===== config.mk =====
export PLATFORM = asap7
export DESIGN_NAME = clip_sequencer_flat
export DESIGN_NICKNAME = d
export VERILOG_FILES = /design/src/rtl/clip_sequencer_if.sv /design/src/rtl/clip_sequencer.sv /design/src/flat_wrapper.sv
export SDC_FILE = /design/constraint.sdc
export NUM_CORES = 1
export LEC_CHECK = 0
export ABC_AREA = 1
export BUFFER_PORTS_ARGS = -buffer_cell BUFx2_ASAP7_75t_R
export CORE_MARGIN = 1
export CORE_UTILIZATION = 50
export CORNER = TC
export DETAILED_ROUTE_END_ITERATION = 12
export PLACE_DENSITY = 0.72
export REMOVE_ABC_BUFFERS = 1
export SLEW_MARGIN = 0
export SYNTH_ARGS = -nofsm -noshare
export SYNTH_HDL_FRONTEND = slang
export SYNTH_SLANG_ARGS = --single-unit
export TNS_END_PERCENT = 20

===== constraint.sdc =====
# times in ps, capacitances in fF
create_clock -name clock -period 460 [get_ports clock]
set_input_delay 69 -clock clock [delete_from_list [all_inputs] [get_ports clock]]
set_output_delay 69 -clock clock [all_outputs]
set_load 10 [all_outputs]

===== src/rtl/clip_sequencer_if.sv =====
// Clip BRAM port bundle: the sequencer drives the request side (master),
// the memory returns read data one cycle after an enabled read (slave).
interface clip_sequencer_if #(
    parameter int ADDR_W = 13,
    parameter int DATA_W = 16
);
    logic              mem_en;
    logic              mem_wen;
    logic [ADDR_W-1:0] mem_addr;
    logic [DATA_W-1:0] mem_wdata;
    logic [DATA_W-1:0] mem_rdata;

    modport master (
        output mem_en,
        output mem_wen,
        output mem_addr,
        output mem_wdata,
        input  mem_rdata
    );

    modport slave (
        input  mem_en,
        input  mem_wen,
        input  mem_addr,
        input  mem_wdata,
        output mem_rdata
    );
endinterface


===== src/rtl/clip_sequencer.sv =====
// Record/playback sequencer: owns NUM_CLIPS fixed regions of one clip BRAM,
// tracks each clip's recorded length and issues one memory access per sample tick.
module clip_sequencer #(
    parameter int NUM_CLIPS  = 2,
    parameter int CLIP_DEPTH = 4096,
    parameter int DATA_W     = 16,
    parameter int SEL_W      = $clog2(NUM_CLIPS),
    parameter int ADDR_W     = $clog2(NUM_CLIPS * CLIP_DEPTH)
) (
    input  logic              clock,
    input  logic              reset,
    input  logic [SEL_W-1:0]  clip_sel_record,
    input  logic [SEL_W-1:0]  clip_sel_play,
    input  logic              record,
    input  logic              play,
    input  logic              loop_en,
    input  logic              sample_tick,
    input  logic [DATA_W-1:0] sample_in,
    clip_sequencer_if.master  mem,
    output logic [DATA_W-1:0] sample_out,
    output logic              sample_out_valid,
    output logic              recording,
    output logic              playing,
    output logic [SEL_W-1:0]  active_clip,
    output logic              done
);

    localparam int PTR_W = $clog2(CLIP_DEPTH);
    localparam int LEN_W = PTR_W + 1;

    typedef enum logic [1:0] {
        ST_IDLE,
        ST_REC,
        ST_REC_FULL,
        ST_PLAY
    } state_e;

    state_e              state_q, state_d;
    logic [PTR_W-1:0]    ptr_q, ptr_d;
    logic [SEL_W-1:0]    active_clip_q, active_clip_d;
    logic [LEN_W-1:0]    clip_len_q [NUM_CLIPS];
    logic [LEN_W-1:0]    clip_len_d [NUM_CLIPS];
    logic                record_prev_q, record_prev_d;
    logic                play_prev_q, play_prev_d;
    logic                mem_en_q, mem_en_d;
    logic                mem_wen_q, mem_wen_d;
    logic [ADDR_W-1:0]   mem_addr_q, mem_addr_d;
    logic [DATA_W-1:0]   mem_wdata_q, mem_wdata_d;
    logic                rd_last_q, rd_last_d;
    logic                out_valid_q, out_valid_d;
    logic [DATA_W-1:0]   sample_hold_q, sample_hold_d;
    logic                done_q, done_d;

    logic                rec_edge;
    logic                play_edge;
    logic                op_done;

    always_comb begin
        state_d        = state_q;
        ptr_d          = ptr_q;
        active_clip_d  = active_clip_q;
        clip_len_d     = clip_len_q;
        record_prev_d  = record;
        play_prev_d    = play;
        mem_en_d       = 1'b0;
        mem_wen_d      = 1'b0;
        mem_addr_d     = mem_addr_q;
        mem_wdata_d    = mem_wdata_q;
        rd_last_d      = 1'b0;
        op_done        = 1'b0;
        rec_edge       = record & ~record_prev_q;
        play_edge      = play & ~play_prev_q;

        case (state_q)
            ST_IDLE: begin
                if (rec_edge) begin
                    state_d       = ST_REC;
                    active_clip_d = clip_sel_record;
                    ptr_d         = '0;
                end else if (play_edge && clip_len_q[clip_sel_play] != '0) begin
                    state_d       = ST_PLAY;
                    active_clip_d = clip_sel_play;
                    ptr_d         = '0;
                end
            end
            ST_REC: begin
                // Release is checked before the tick: a tick in the release cycle is dropped.
                if (!record) begin
                    state_d                   = ST_IDLE;
                    clip_len_d[active_clip_q] = LEN_W'(ptr_q);
                    op_done                   = 1'b1;
                end else if (sample_tick) begin
                    mem_en_d    = 1'b1;
                    mem_wen_d   = 1'b1;
                    mem_addr_d  = {active_clip_q, ptr_q};
                    mem_wdata_d = sample_in;
                    if (ptr_q == '1) begin
                        state_d                   = ST_REC_FULL;
                        clip_len_d[active_clip_q] = LEN_W'(CLIP_DEPTH);
                        op_done                   = 1'b1;
                    end else begin
                        ptr_d = ptr_q + PTR_W'(1);
                    end
                end
            end
            ST_REC_FULL: begin
                if (!record) begin
                    state_d = ST_IDLE;
                end
            end
            ST_PLAY: begin
                if (play_edge) begin
                    state_d = ST_IDLE;
                    op_done = 1'b1;
                end else if (sample_tick) begin
                    mem_en_d   = 1'b1;
                    mem_addr_d = {active_clip_q, ptr_q};
                    if (LEN_W'(ptr_q) == clip_len_q[active_clip_q] - LEN_W'(1)) begin
                        if (loop_en) begin
                            ptr_d = '0;
                        end else begin
                            state_d   = ST_IDLE;
                            rd_last_d = 1'b1;
                        end
                    end else begin
                        ptr_d = ptr_q + PTR_W'(1);
                    end
                end
            end
            default: state_d = ST_IDLE;
        endcase

        // Read data arrives the cycle after mem_en; the end-of-clip done rides along with it.
        out_valid_d   = mem_en_q & ~mem_wen_q;
        sample_hold_d = out_valid_q ? mem.mem_rdata : sample_hold_q;
        done_d        = op_done | rd_last_q;
    end

    always_ff @(posedge clock) begin
        if (!reset) begin
            state_q       <= ST_IDLE;
            ptr_q         <= '0;
            active_clip_q <= '0;
            clip_len_q    <= '{default: '0};
            record_prev_q <= 1'b0;
            play_prev_q   <= 1'b0;
            mem_en_q      <= 1'b0;
            mem_wen_q     <= 1'b0;
            mem_addr_q    <= '0;
            mem_wdata_q   <= '0;
            rd_last_q     <= 1'b0;
            out_valid_q   <= 1'b0;
            sample_hold_q <= '0;
            done_q        <= 1'b0;
        end else begin
            state_q       <= state_d;
            ptr_q         <= ptr_d;
            active_clip_q <= active_clip_d;
            clip_len_q    <= clip_len_d;
            record_prev_q <= record_prev_d;
            play_prev_q   <= play_prev_d;
            mem_en_q      <= mem_en_d;
            mem_wen_q     <= mem_wen_d;
            mem_addr_q    <= mem_addr_d;
            mem_wdata_q   <= mem_wdata_d;
            rd_last_q     <= rd_last_d;
            out_valid_q   <= out_valid_d;
            sample_hold_q <= sample_hold_d;
            done_q        <= done_d;
        end
    end

    assign mem.mem_en       = mem_en_q;
    assign mem.mem_wen      = mem_wen_q;
    assign mem.mem_addr     = mem_addr_q;
    assign mem.mem_wdata    = mem_wdata_q;
    assign sample_out       = out_valid_q ? mem.mem_rdata : sample_hold_q;
    assign sample_out_valid = out_valid_q;
    assign recording        = (state_q == ST_REC) || (state_q == ST_REC_FULL);
    assign playing          = (state_q == ST_PLAY);
    assign active_clip      = active_clip_q;
    assign done             = done_q;

endmodule


===== src/flat_wrapper.sv =====
// flat-port wrapper written by rule: the top's interface ports become plain ports
module clip_sequencer_flat 
#(
    parameter int NUM_CLIPS  = 2,
    parameter int CLIP_DEPTH = 4096,
    parameter int DATA_W     = 16,
    parameter int SEL_W      = $clog2(NUM_CLIPS),
    parameter int ADDR_W     = $clog2(NUM_CLIPS * CLIP_DEPTH)
)
  (clock, reset, clip_sel_record, clip_sel_play, record, play, loop_en, sample_tick, sample_in, sample_out, sample_out_valid, recording, playing, active_clip, done, mem_mem_en, mem_mem_wen, mem_mem_addr, mem_mem_wdata, mem_mem_rdata);
  clip_sequencer_if #(.ADDR_W(ADDR_W), .DATA_W(DATA_W)) mem_i ();
  input  logic clock;
  input  logic reset;
  input  logic [SEL_W-1:0] clip_sel_record;
  input  logic [SEL_W-1:0] clip_sel_play;
  input  logic record;
  input  logic play;
  input  logic loop_en;
  input  logic sample_tick;
  input  logic [DATA_W-1:0] sample_in;
  output logic [DATA_W-1:0] sample_out;
  output logic sample_out_valid;
  output logic recording;
  output logic playing;
  output logic [SEL_W-1:0] active_clip;
  output logic done;
  output wire logic [$bits(mem_i.mem_en)-1:0] mem_mem_en;
  output wire logic [$bits(mem_i.mem_wen)-1:0] mem_mem_wen;
  output wire logic [$bits(mem_i.mem_addr)-1:0] mem_mem_addr;
  output wire logic [$bits(mem_i.mem_wdata)-1:0] mem_mem_wdata;
  input wire logic [$bits(mem_i.mem_rdata)-1:0] mem_mem_rdata;
  assign mem_mem_en = mem_i.mem_en;
  assign mem_mem_wen = mem_i.mem_wen;
  assign mem_mem_addr = mem_i.mem_addr;
  assign mem_mem_wdata = mem_i.mem_wdata;
  assign mem_i.mem_rdata = mem_mem_rdata;
  clip_sequencer #(.NUM_CLIPS(NUM_CLIPS), .CLIP_DEPTH(CLIP_DEPTH), .DATA_W(DATA_W), .SEL_W(SEL_W), .ADDR_W(ADDR_W)) u_core (.clock(clock), .reset(reset), .clip_sel_record(clip_sel_record), .clip_sel_play(clip_sel_play), .record(record), .play(play), .loop_en(loop_en), .sample_tick(sample_tick), .sample_in(sample_in), .mem(mem_i), .sample_out(sample_out), .sample_out_valid(sample_out_valid), .recording(recording), .playing(playing), .active_clip(active_clip), .done(done));
endmodule

### Word-level counts from Yosys, hierarchy flattened

Cells that the tools add are included.

* register bits: 93

* $add $sub $neg: 2
* $lt $le $gt $ge: 3
* equality and inequality tests: 20
* multiplexer cells: 50
* bitwise logic cells: 16
* reductions and logical operators: 16

Operators by type and width (number)
* $mux W13: 10
* $mux W12: 9
* $mux W26: 3
* $pmux W12 S3: 1
* $bwmux W26: 1
* $pmux W13 S2: 1
* $and A24 B24 Y24: 1
* $not A24 Y24: 1
* $mux W2: 10
* $mux W16: 1
* $demux W13 S1: 1
* $eq A12 B13 Y1: 1
* $reduce_bool A13 Y1: 1
* $sub A13 B1 Y13 const B: 1
* $add A12 B1 Y12 const B: 1
* $eq A12 B12 Y1 const B: 1
* $ne A2 B2 Y1 const B: 6
* $mux W1: 10
* $ne A3 B2 Y1 const B: 3
* $reduce_and A3 Y1: 3
* $pmux W2 S4: 1
* $reduce_and A8 Y1: 1
* $not A1 Y1: 7
* $reduce_and A7 Y1: 1
* other kinds (19): 31

### Longest topological paths before layout

Gate-level depths: netlist (run 1).

* depth in word-level cells: 10
* mapped depth: 19
* gate-level depth less buffers: 16

### Least setup slack after synthesis (run 1)

Ideal clock, no wire load.

* path kind: register to register
* start: register u_core.active_clip_q, in the netlist u_core.active_clip
* end: register u_core.ptr_q[1]
* setup time: 20.4 ps
* data arrival time: 410.2 ps
* setup slack: 29.4 ps
* stages on the path, launching flop included: 16
* period minus slack after synthesis: 430.6 ps
* cell sequence: DFFHQNx1 > BUFx12f > BUFx6f > NAND2x1 > OAI21x1 > NAND2x1 > NOR2x1 > NAND3x2 > XNOR2x2 > NAND2x1 > NOR2x2 > NAND2x1 > OAI21x1 > NAND2x2 > AOI21x1 > NOR2x2

* word-level cells in the longest chain between the ends: 10

Ends and longest elaborated chain
* start: declaration: line clip_sequencer.sv:40 `logic [SEL_W-1:0] active_clip_q, active_clip_d;`
* start signal: assignment: line clip_sequencer.sv:158 `active_clip_q <= active_clip_d;`
* $not A1 Y2 (not written as such) *: line clip_sequencer.sv:118 `if (LEN_W'(ptr_q) == clip_len_q[active_clip_q] - LEN_W'(1)) begin`
* $mux W13 (not written as such) * (3 in a row): line clip_sequencer.sv:118
* $sub A13 B1 Y13 *: line clip_sequencer.sv:118
* $eq A12 B13 Y1 *: line clip_sequencer.sv:118
* $mux W12: line clip_sequencer.sv:118
* $mux W12: line clip_sequencer.sv:115 `end else if (sample_tick) begin`
* $mux W12: line clip_sequencer.sv:112 `if (play_edge) begin`
* $pmux W12 S3: line clip_sequencer.sv:74 `case (state_q)`
* end signal: assignment: line clip_sequencer.sv:157 `ptr_q <= ptr_d;`
* end: declaration: line clip_sequencer.sv:39 `logic [PTR_W-1:0] ptr_q, ptr_d;`

Mark *: on every way between the ends. The rest lies on a longest branch, timed or not. The select of a mux whose other input is x is not followed.
A chain may end at the register's enable or synchronous reset.

### Worst setup path in the final report (run 1)

* start: register u_core.active_clip_q, in the netlist u_core.active_clip
* end: register u_core.ptr_q[7]

Same word-level chain as after synthesis.

==> metrics.txt, run 1 <==
hpwl dp=around 1300 um; Core Region=171.5 um^2; M2 WL=667 um; max-cap violations=0; pin count of the biggest net entering global routing=58; DRT Pass-1 Iters=6; Post-layout nets=between 800 and 900; final RePlAce weighted congestion=around 0.6; DR iter-0 viols=about 150; Compound-Gate Fraction of Synth Area=0.2791; Slew @ Worst Pin=205.9 ps; Initial Util=0.5151; status=finished clean; clk slew on worst S/H paths=between 30 and 40 ps; Int Power=about 480 uW; Power Total=around 830 uW; Residual DRC=0; vias per cell=6.839; Area Overhead vs Synth=13.52%; Adder-Cell Fraction of Synth Area=0; Clock Tree Root=BUFx4; WL/cell=~1.9 um; # setup viols final=0; Port Buffers=between 90 and 100; part of the power in registers=0.321; Startpoint Class=flip-flop; CTS Buffer Depth=2; DIE AREA=around 230 um^2; worst setup path class=reg -> reg; TritonCTS buffer count=9; Switching Share=0.4217; post-synth cell types=32; hold_ws=around 20 ps; simple-gate share of the synthesized area=0.2745; synthesis-stage register bit count=between 90 and 100; max-slew violation count=0; routed vias=6,374; Die W=15.29 um; GR Util All Layers=0.09447; Fmax=around 2.3 GHz; gr ovfl total=0; clk_skew=approximately 4.9 ps; Worst Setup End Kind=flip-flop; xor and xnor area share after synthesis=0.04919; post-route minimum period=around 440 ps; P per Cell Area=slightly above 8000 nW/um^2; DP Cell Count=around 900; CP arrival=between 400 and 500 ps; combinational power share=0.489; Avg Synthesized Cell Area=approximately 0.12 um^2; M4 WL post-DR=between 100 and 150 um; RSZ-0062 raised after global routing=no; Clk Latency, worst-skew pair=between 60 and 70 ps; Setup WS post-layout=between 15 and 20 ps; largest family of logic cells by synthesized area=compound AO/OA/AOI/OAI gates; Ports=just over 90; Cells after Synth=730; share of cells above drive strength 1=0.3589; CP max FO=11; asr flop ratio synth=0; Static Leak=approximately 0.094 uW; clock sinks=93; H-Tree Depth=3; Final Cycle Share=0.9588; Finished Layout Cells=932; pre-CTS setup slack=-9.735 ps; drt total wl=about 1800 um; Max-slew headroom=0.3565; yosys warns=1; TritonCTS clock tree=built; DRT antenna net count=0; chip height=about 15 um; synthesized area=between 80 and 90 um^2; WP data required=between 500 and 600 ps; vias in the first global route=5,990; ANT cells=0; worst min-delay path class=in -> reg; clock share of power=0.191; M3 WL=901 um; Hold Fails Final Rpt=0; row count=48; peak supply drop=about 2600 uV; Synth Flop Type=DFFHQNx1; first-pass GRT wire length=~2800 um; Psw=351.0 uW; sequential fraction of the synthesis area=0.3070
worst paths after layout:
kind                                        start                                    to  slack [ps]  cells after the start
setup / recovery  u_core.active_clip$_SDFFE_PN0P_          u_core.ptr_q[7]$_SDFFE_PN0P_          19                     16
hold / removal                       sample_in[1]  u_core.mem.mem_wdata[1]$_SDFFE_PN0P_          20                      2
hold reg to reg     u_core.mem.mem_wen$_SDFF_PN0_    u_core.sample_out_valid$_SDFF_PN0_          51                      1
setup reg to reg  u_core.active_clip$_SDFFE_PN0P_          u_core.ptr_q[7]$_SDFFE_PN0P_          19                     16
layer usage:
metal / part of all wire / track usage
M7: 0 / 0
M6: 0 / 0
M5: 0.050 / 0.03968
M4: 0.066 / 0.01608
M3: 0.51 / 0.1958
M2: 0.38 / 0.2077
synth_stat cells (2+ instances only):
cell      count  area share
NAND2x2      14       0.023
AND2x2       30       0.030
OR3x1         3      0.0030
INVx1        95       0.047
AND3x1       30       0.030
AND5x1        4      0.0053
AOI21x1      59       0.078
BUFx2        27       0.022
NOR3x1        5      0.0091
XOR2x2       22       0.040
BUFx6f        5      0.0083
NOR2x2       12       0.020
BUFx3         4      0.0040
NOR2x1       52       0.052
BUFx12f       2      0.0059
AO21x1       47       0.047
NAND2x1      80       0.079
AOI22x1       3      0.0050
OA211x2       3      0.0040
OA21x2       63       0.073
XNOR2x2       4      0.0073
NAND3x1       9       0.016
AND4x1        3      0.0035
OAI21x1      54       0.071
DFFHQNx1     93        0.31
final cells by class:
cell class	instances	area, um^2
tap	96	2.799
inverter	98	4.403
clock inverter	3	0.4957
timing repair buffer	128	10.16
sequential	93	27.12
clock buffer	12	1.633
fill	923	71.19
multi-input combinational	502	53.65
worst max-delay path, stage by stage (launching register included):
cell and delay (ps):
DFFHQNx1 56, BUFx6f 28, BUFx3 27, NAND2x2 21, NAND2x2 25, NAND2x2 30, NOR2x2 25, NAND3x1 27
XNOR2x2 41, NAND2x1 17, NOR2x2 20, NAND2x1 15, OAI21x1 19, BUFx6f 29, AOI21x1 14, NAND2x1 12
AOI21x1 12
cell usage in the layout, fill, tap and decap left out:
| cell type | synthesis | final |
|---|---|---|
| OA211x2 | 3 | 3 |
| NOR2x2 | 12 | 13 |
| AO21x1 | 47 | 47 |
| NAND2x2 | 14 | 14 |
| OA21x2 | 63 | 63 |
| NOR2x1 | 52 | 52 |
| OAI21x1 | 54 | 54 |
| INVx3 | 1 | 2 |
| AOI22x1 | 3 | 3 |
| XOR2x1 | 1 | 1 |
| OAI22x1 | 1 | 1 |
| OR3x1 | 3 | 3 |
| BUFx10 | 0 | 1 |
| XOR2x2 | 22 | 22 |
| OR2x2 | 1 | 1 |
| BUFx2 | 27 | 92 |
| NAND2x1 | 80 | 80 |
| AND2x2 | 30 | 30 |
| BUFx3 | 4 | 32 |
| NOR3x1 | 5 | 5 |
| XNOR2x2 | 4 | 4 |
| AND5x1 | 4 | 4 |
| DFFHQNx1 | 93 | 93 |
| AND3x1 | 30 | 30 |
| NAND3x1 | 9 | 7 |
| BUFx6f | 5 | 5 |
| INVx2 | 1 | 2 |
| CKINVDCx5p33 | 0 | 1 |
| AOI21x1 | 59 | 59 |
| NAND3x2 | 1 | 3 |
| BUFx4 | 0 | 9 |
| BUFx24 | 0 | 1 |
| INVx1 | 95 | 94 |
| INVx5 | 1 | 2 |
| AND4x1 | 3 | 3 |
registers in the layout, indices dropped and copies added (netlist names), 2 cells and up:
register	count
u_core.mem.mem_wdata	16
u_core.sample_hold_q	16
u_core.mem.mem_addr	13
u_core.clip_len_q	26
u_core.state_q	2
u_core.ptr_q	12
stage by stage:
stage	cell area, um^2	TNS (ps)	utilization
after global placement	96.39	0	0.5622
after detailed placement	96.39	-42.76	0.5622
after global routing	100.3	0	0.5848
final	100.3	0	0.5848
after floorplan	84.75	-4421	-
after CTS	98.66	-0.02814	0.5754
kinds of logic after synthesis:
logic type | Yosys count
simple gates | 244
compound gates | 230
buf+inv | 136
flops | 93
xor+xnor | 27
power by group through the flow:
| stage | clock network, uW | logic [uW] | registers [uW] |
|---|---|---|---|
| after floorplan | 0 | 320 | 284 |
| after global placement | 0 | 379 | 278 |
| after detailed placement | 0 | 385 | 278 |
| after CTS | 160 | 388 | 267 |
| after global routing | 166 | 424 | 268 |
| final | 159 | 407 | 267 |
repair_timing:
item                                    in CTS  in global routing
setup buffers                                1                 13
hold buffers                                 0                  0
cloned                                       0                  1
resized for setup                            0                  4
endpoints found under the hold margin        0                  0
pin swaps                                    1                  5
endpoints found under the setup margin      12                 12
(Power assumes the default switching activity.)
==> inputs of run 2 (changes only) <==
Settings changed: MAX_ROUTING_LAYER from default to M5.
==> metrics.txt, run 2 (synthesis gave the netlist of run 1 again) <==
Startpoint Class=flip-flop; row count=between 40 and 50; Initial Util=0.5151; RSZ-0062 raised after global routing=no; most frequent cells in the layout=INVx1, DFFHQNx1, BUFx2; CP arrival=about 490 ps; Die W=about 15 um; M4 WL post-DR=approximately 95 um; worst min-delay path class=in -> reg; CTS Buffer Depth=2; Psw=roughly 350 uW; routed vias=around 6,300; chip height=roughly 15 um; Static Leak=between 0.09 and 0.1 uW; Worst Setup End Kind=flip-flop; gr ovfl total=0; Int Power=492.9 uW; DP Area=a little under 100 um^2; M3 WL=between 800 and 900 um; Ports=between 90 and 100; Final Cycle Share=0.9564; Hold Fails Final Rpt=0; TritonCTS buffer count=9; Fill cells=around 940; commonest non-fill, non-tap cell in the layout=INVx1; clock sinks=93; max-slew violation count=0; DIE AREA=roughly 230 um^2; hold buffers post-CTS=0; Core Region=between 150 and 200 um^2; WL/cell=~1.9 um; max reg flops=26; clock share of power=0.213; WP data required=roughly 500 ps; Top reg by flops=u_core.clip_len_q; Final Instance Area=between 90 and 100 um^2; vias in the first global route=6,107; vias per cell=roughly 6.8; Max-slew headroom=0.3716; post-route minimum period=440.0 ps; Fmax=between 2 and 2.5 GHz; P per Cell Area=8466 nW/um^2; ANT cells=0; H-Tree Depth=3; Switching Share=0.4173; drt total wl=approximately 1800 um; M2 WL=approximately 670 um; combinational power share=0.472; Clk Latency, worst-skew pair=between 60 and 70 ps; GR Util All Layers=0.1240; DRT antenna net count=0; Area Overhead vs Synth=13.14%; final RePlAce weighted congestion=between 0.6 and 0.7; Port Buffers=just over 90; share of cells above drive strength 1=0.3530; part of the power in registers=0.316; TritonCTS clock tree=built; max-cap violations=0; DRT Pass-1 Iters=4; DR iter-0 viols=~110; clk_skew=about 4.8 ps; peak supply drop=~2400 uV; Post-layout nets=slightly below 900; status=finished clean; Slew @ Worst Pin=between 200 and 250 ps; # setup viols final=0; first-pass GRT wire length=roughly 2900 um; worst setup path class=reg -> reg; clk slew on worst S/H paths=between 30 and 40 ps; pin count of the biggest net entering global routing=between 50 and 60; Residual DRC=0; hpwl dp=~1300 um; Setup TNS=0 ps; Power Total=approximately 850 uW; CP max FO=16; Final Core Density=0.5828; Clock Tree Root=BUFx4
[run 2: cell types whose count changed in the layout (fill, tap and decap cells not counted)]
cell | before | now
INVx5 | 2 | 1
BUFx24 | 1 | 2
INVx6 | 0 | 2
INVx3 | 2 | 1
NAND3x1 | 7 | 8
BUFx4f | 0 | 1
NAND3x2 | 3 | 2
BUFx3 | 32 | 25
BUFx10 | 1 | 0
[run 2: per-layer routing]
| layer | vias up | track usage | share of wire |
|---|---|---|---|
| M1 | 2547 | - | - |
| M2 | 3382 | 0.2067 | 0.38 |
| M3 | 243 | 0.1970 | 0.51 |
| M4 | 85 | 0.01864 | 0.054 |
| M5 | 0 | 0.04146 | 0.050 |
| M6 | 0 | - | 0 |
| M7 | - | - | 0 |
[run 2: repair_timing]
| action | CTS | global route |
|---|---|---|
| pin swaps | 1 | 5 |
| gates resized for setup | 0 | 3 |
| gates cloned | 0 | 1 |
| setup endpoints to repair | 12 | 12 |
| setup buffers | 2 | 5 |
[run 2: path summary, 6_finish.rpt]
path / start / to / slack (ps) / cells after the start
min reg2reg: u_core.mem.mem_wen$_SDFF_PN0_ / u_core.sample_out_valid$_SDFF_PN0_ / 51 / 1
max reg2reg: u_core.active_clip$_SDFFE_PN0P_ / u_core.ptr_q[2]$_SDFFE_PN0P_ / 20 / 15
max: u_core.active_clip$_SDFFE_PN0P_ / u_core.ptr_q[2]$_SDFFE_PN0P_ / 20 / 15
min: play / u_core.play_prev_q$_SDFF_PN0_ / 18 / 2
[run 2: layout make-up]
type                            instances  area, um^2  share of cell area
Timing Repair Buffer                  121       9.550             0.09556
Tap cell                               96       2.799             0.02801
Inverter                               98       4.403             0.04406
Clock inverter                          3      0.5540            0.005544
Multi-Input combinational cell        502       53.52              0.5356
Clock buffer                           13       1.983             0.01984
Sequential cell                        93       27.12              0.2714
[run 2: critical path, cell delays in order (launching register included)]
cell and delay, ps:
DFFHQNx1 57, BUFx6f 31, BUFx3 29, NAND2x2 21, NAND2x2 21, NAND2x2 27
NOR2x2 23, NAND3x2 28, XNOR2x2 39, NAND2x1 19, NOR2x2 20, NAND3x2 24
NOR2x2 22, NOR2x2 26, OAI21x1 20, NOR2x2 14
[run 2: through the flow]
step                      setup slack, ps  hold WS [ps]  instances
after detailed placement           -11.31         55.61        902
after CTS                         -0.7535         16.17        920
after global placement              1.722         54.93        902
final                               20.05         17.83        926
after floorplan                    -156.2         54.36        692
after global routing                2.931         13.08        926
[run 2: power groups by stage]
| stage | clock [uW] | combinational [uW] | sequential, uW |
|---|---|---|---|
| final | 180 | 399 | 267 |
| after global routing | 189 | 416 | 268 |
| after CTS | 181 | 390 | 267 |
| after detailed placement | 0 | 385 | 278 |
| after global placement | 0 | 380 | 278 |
| after floorplan | 0 | 320 | 284 |
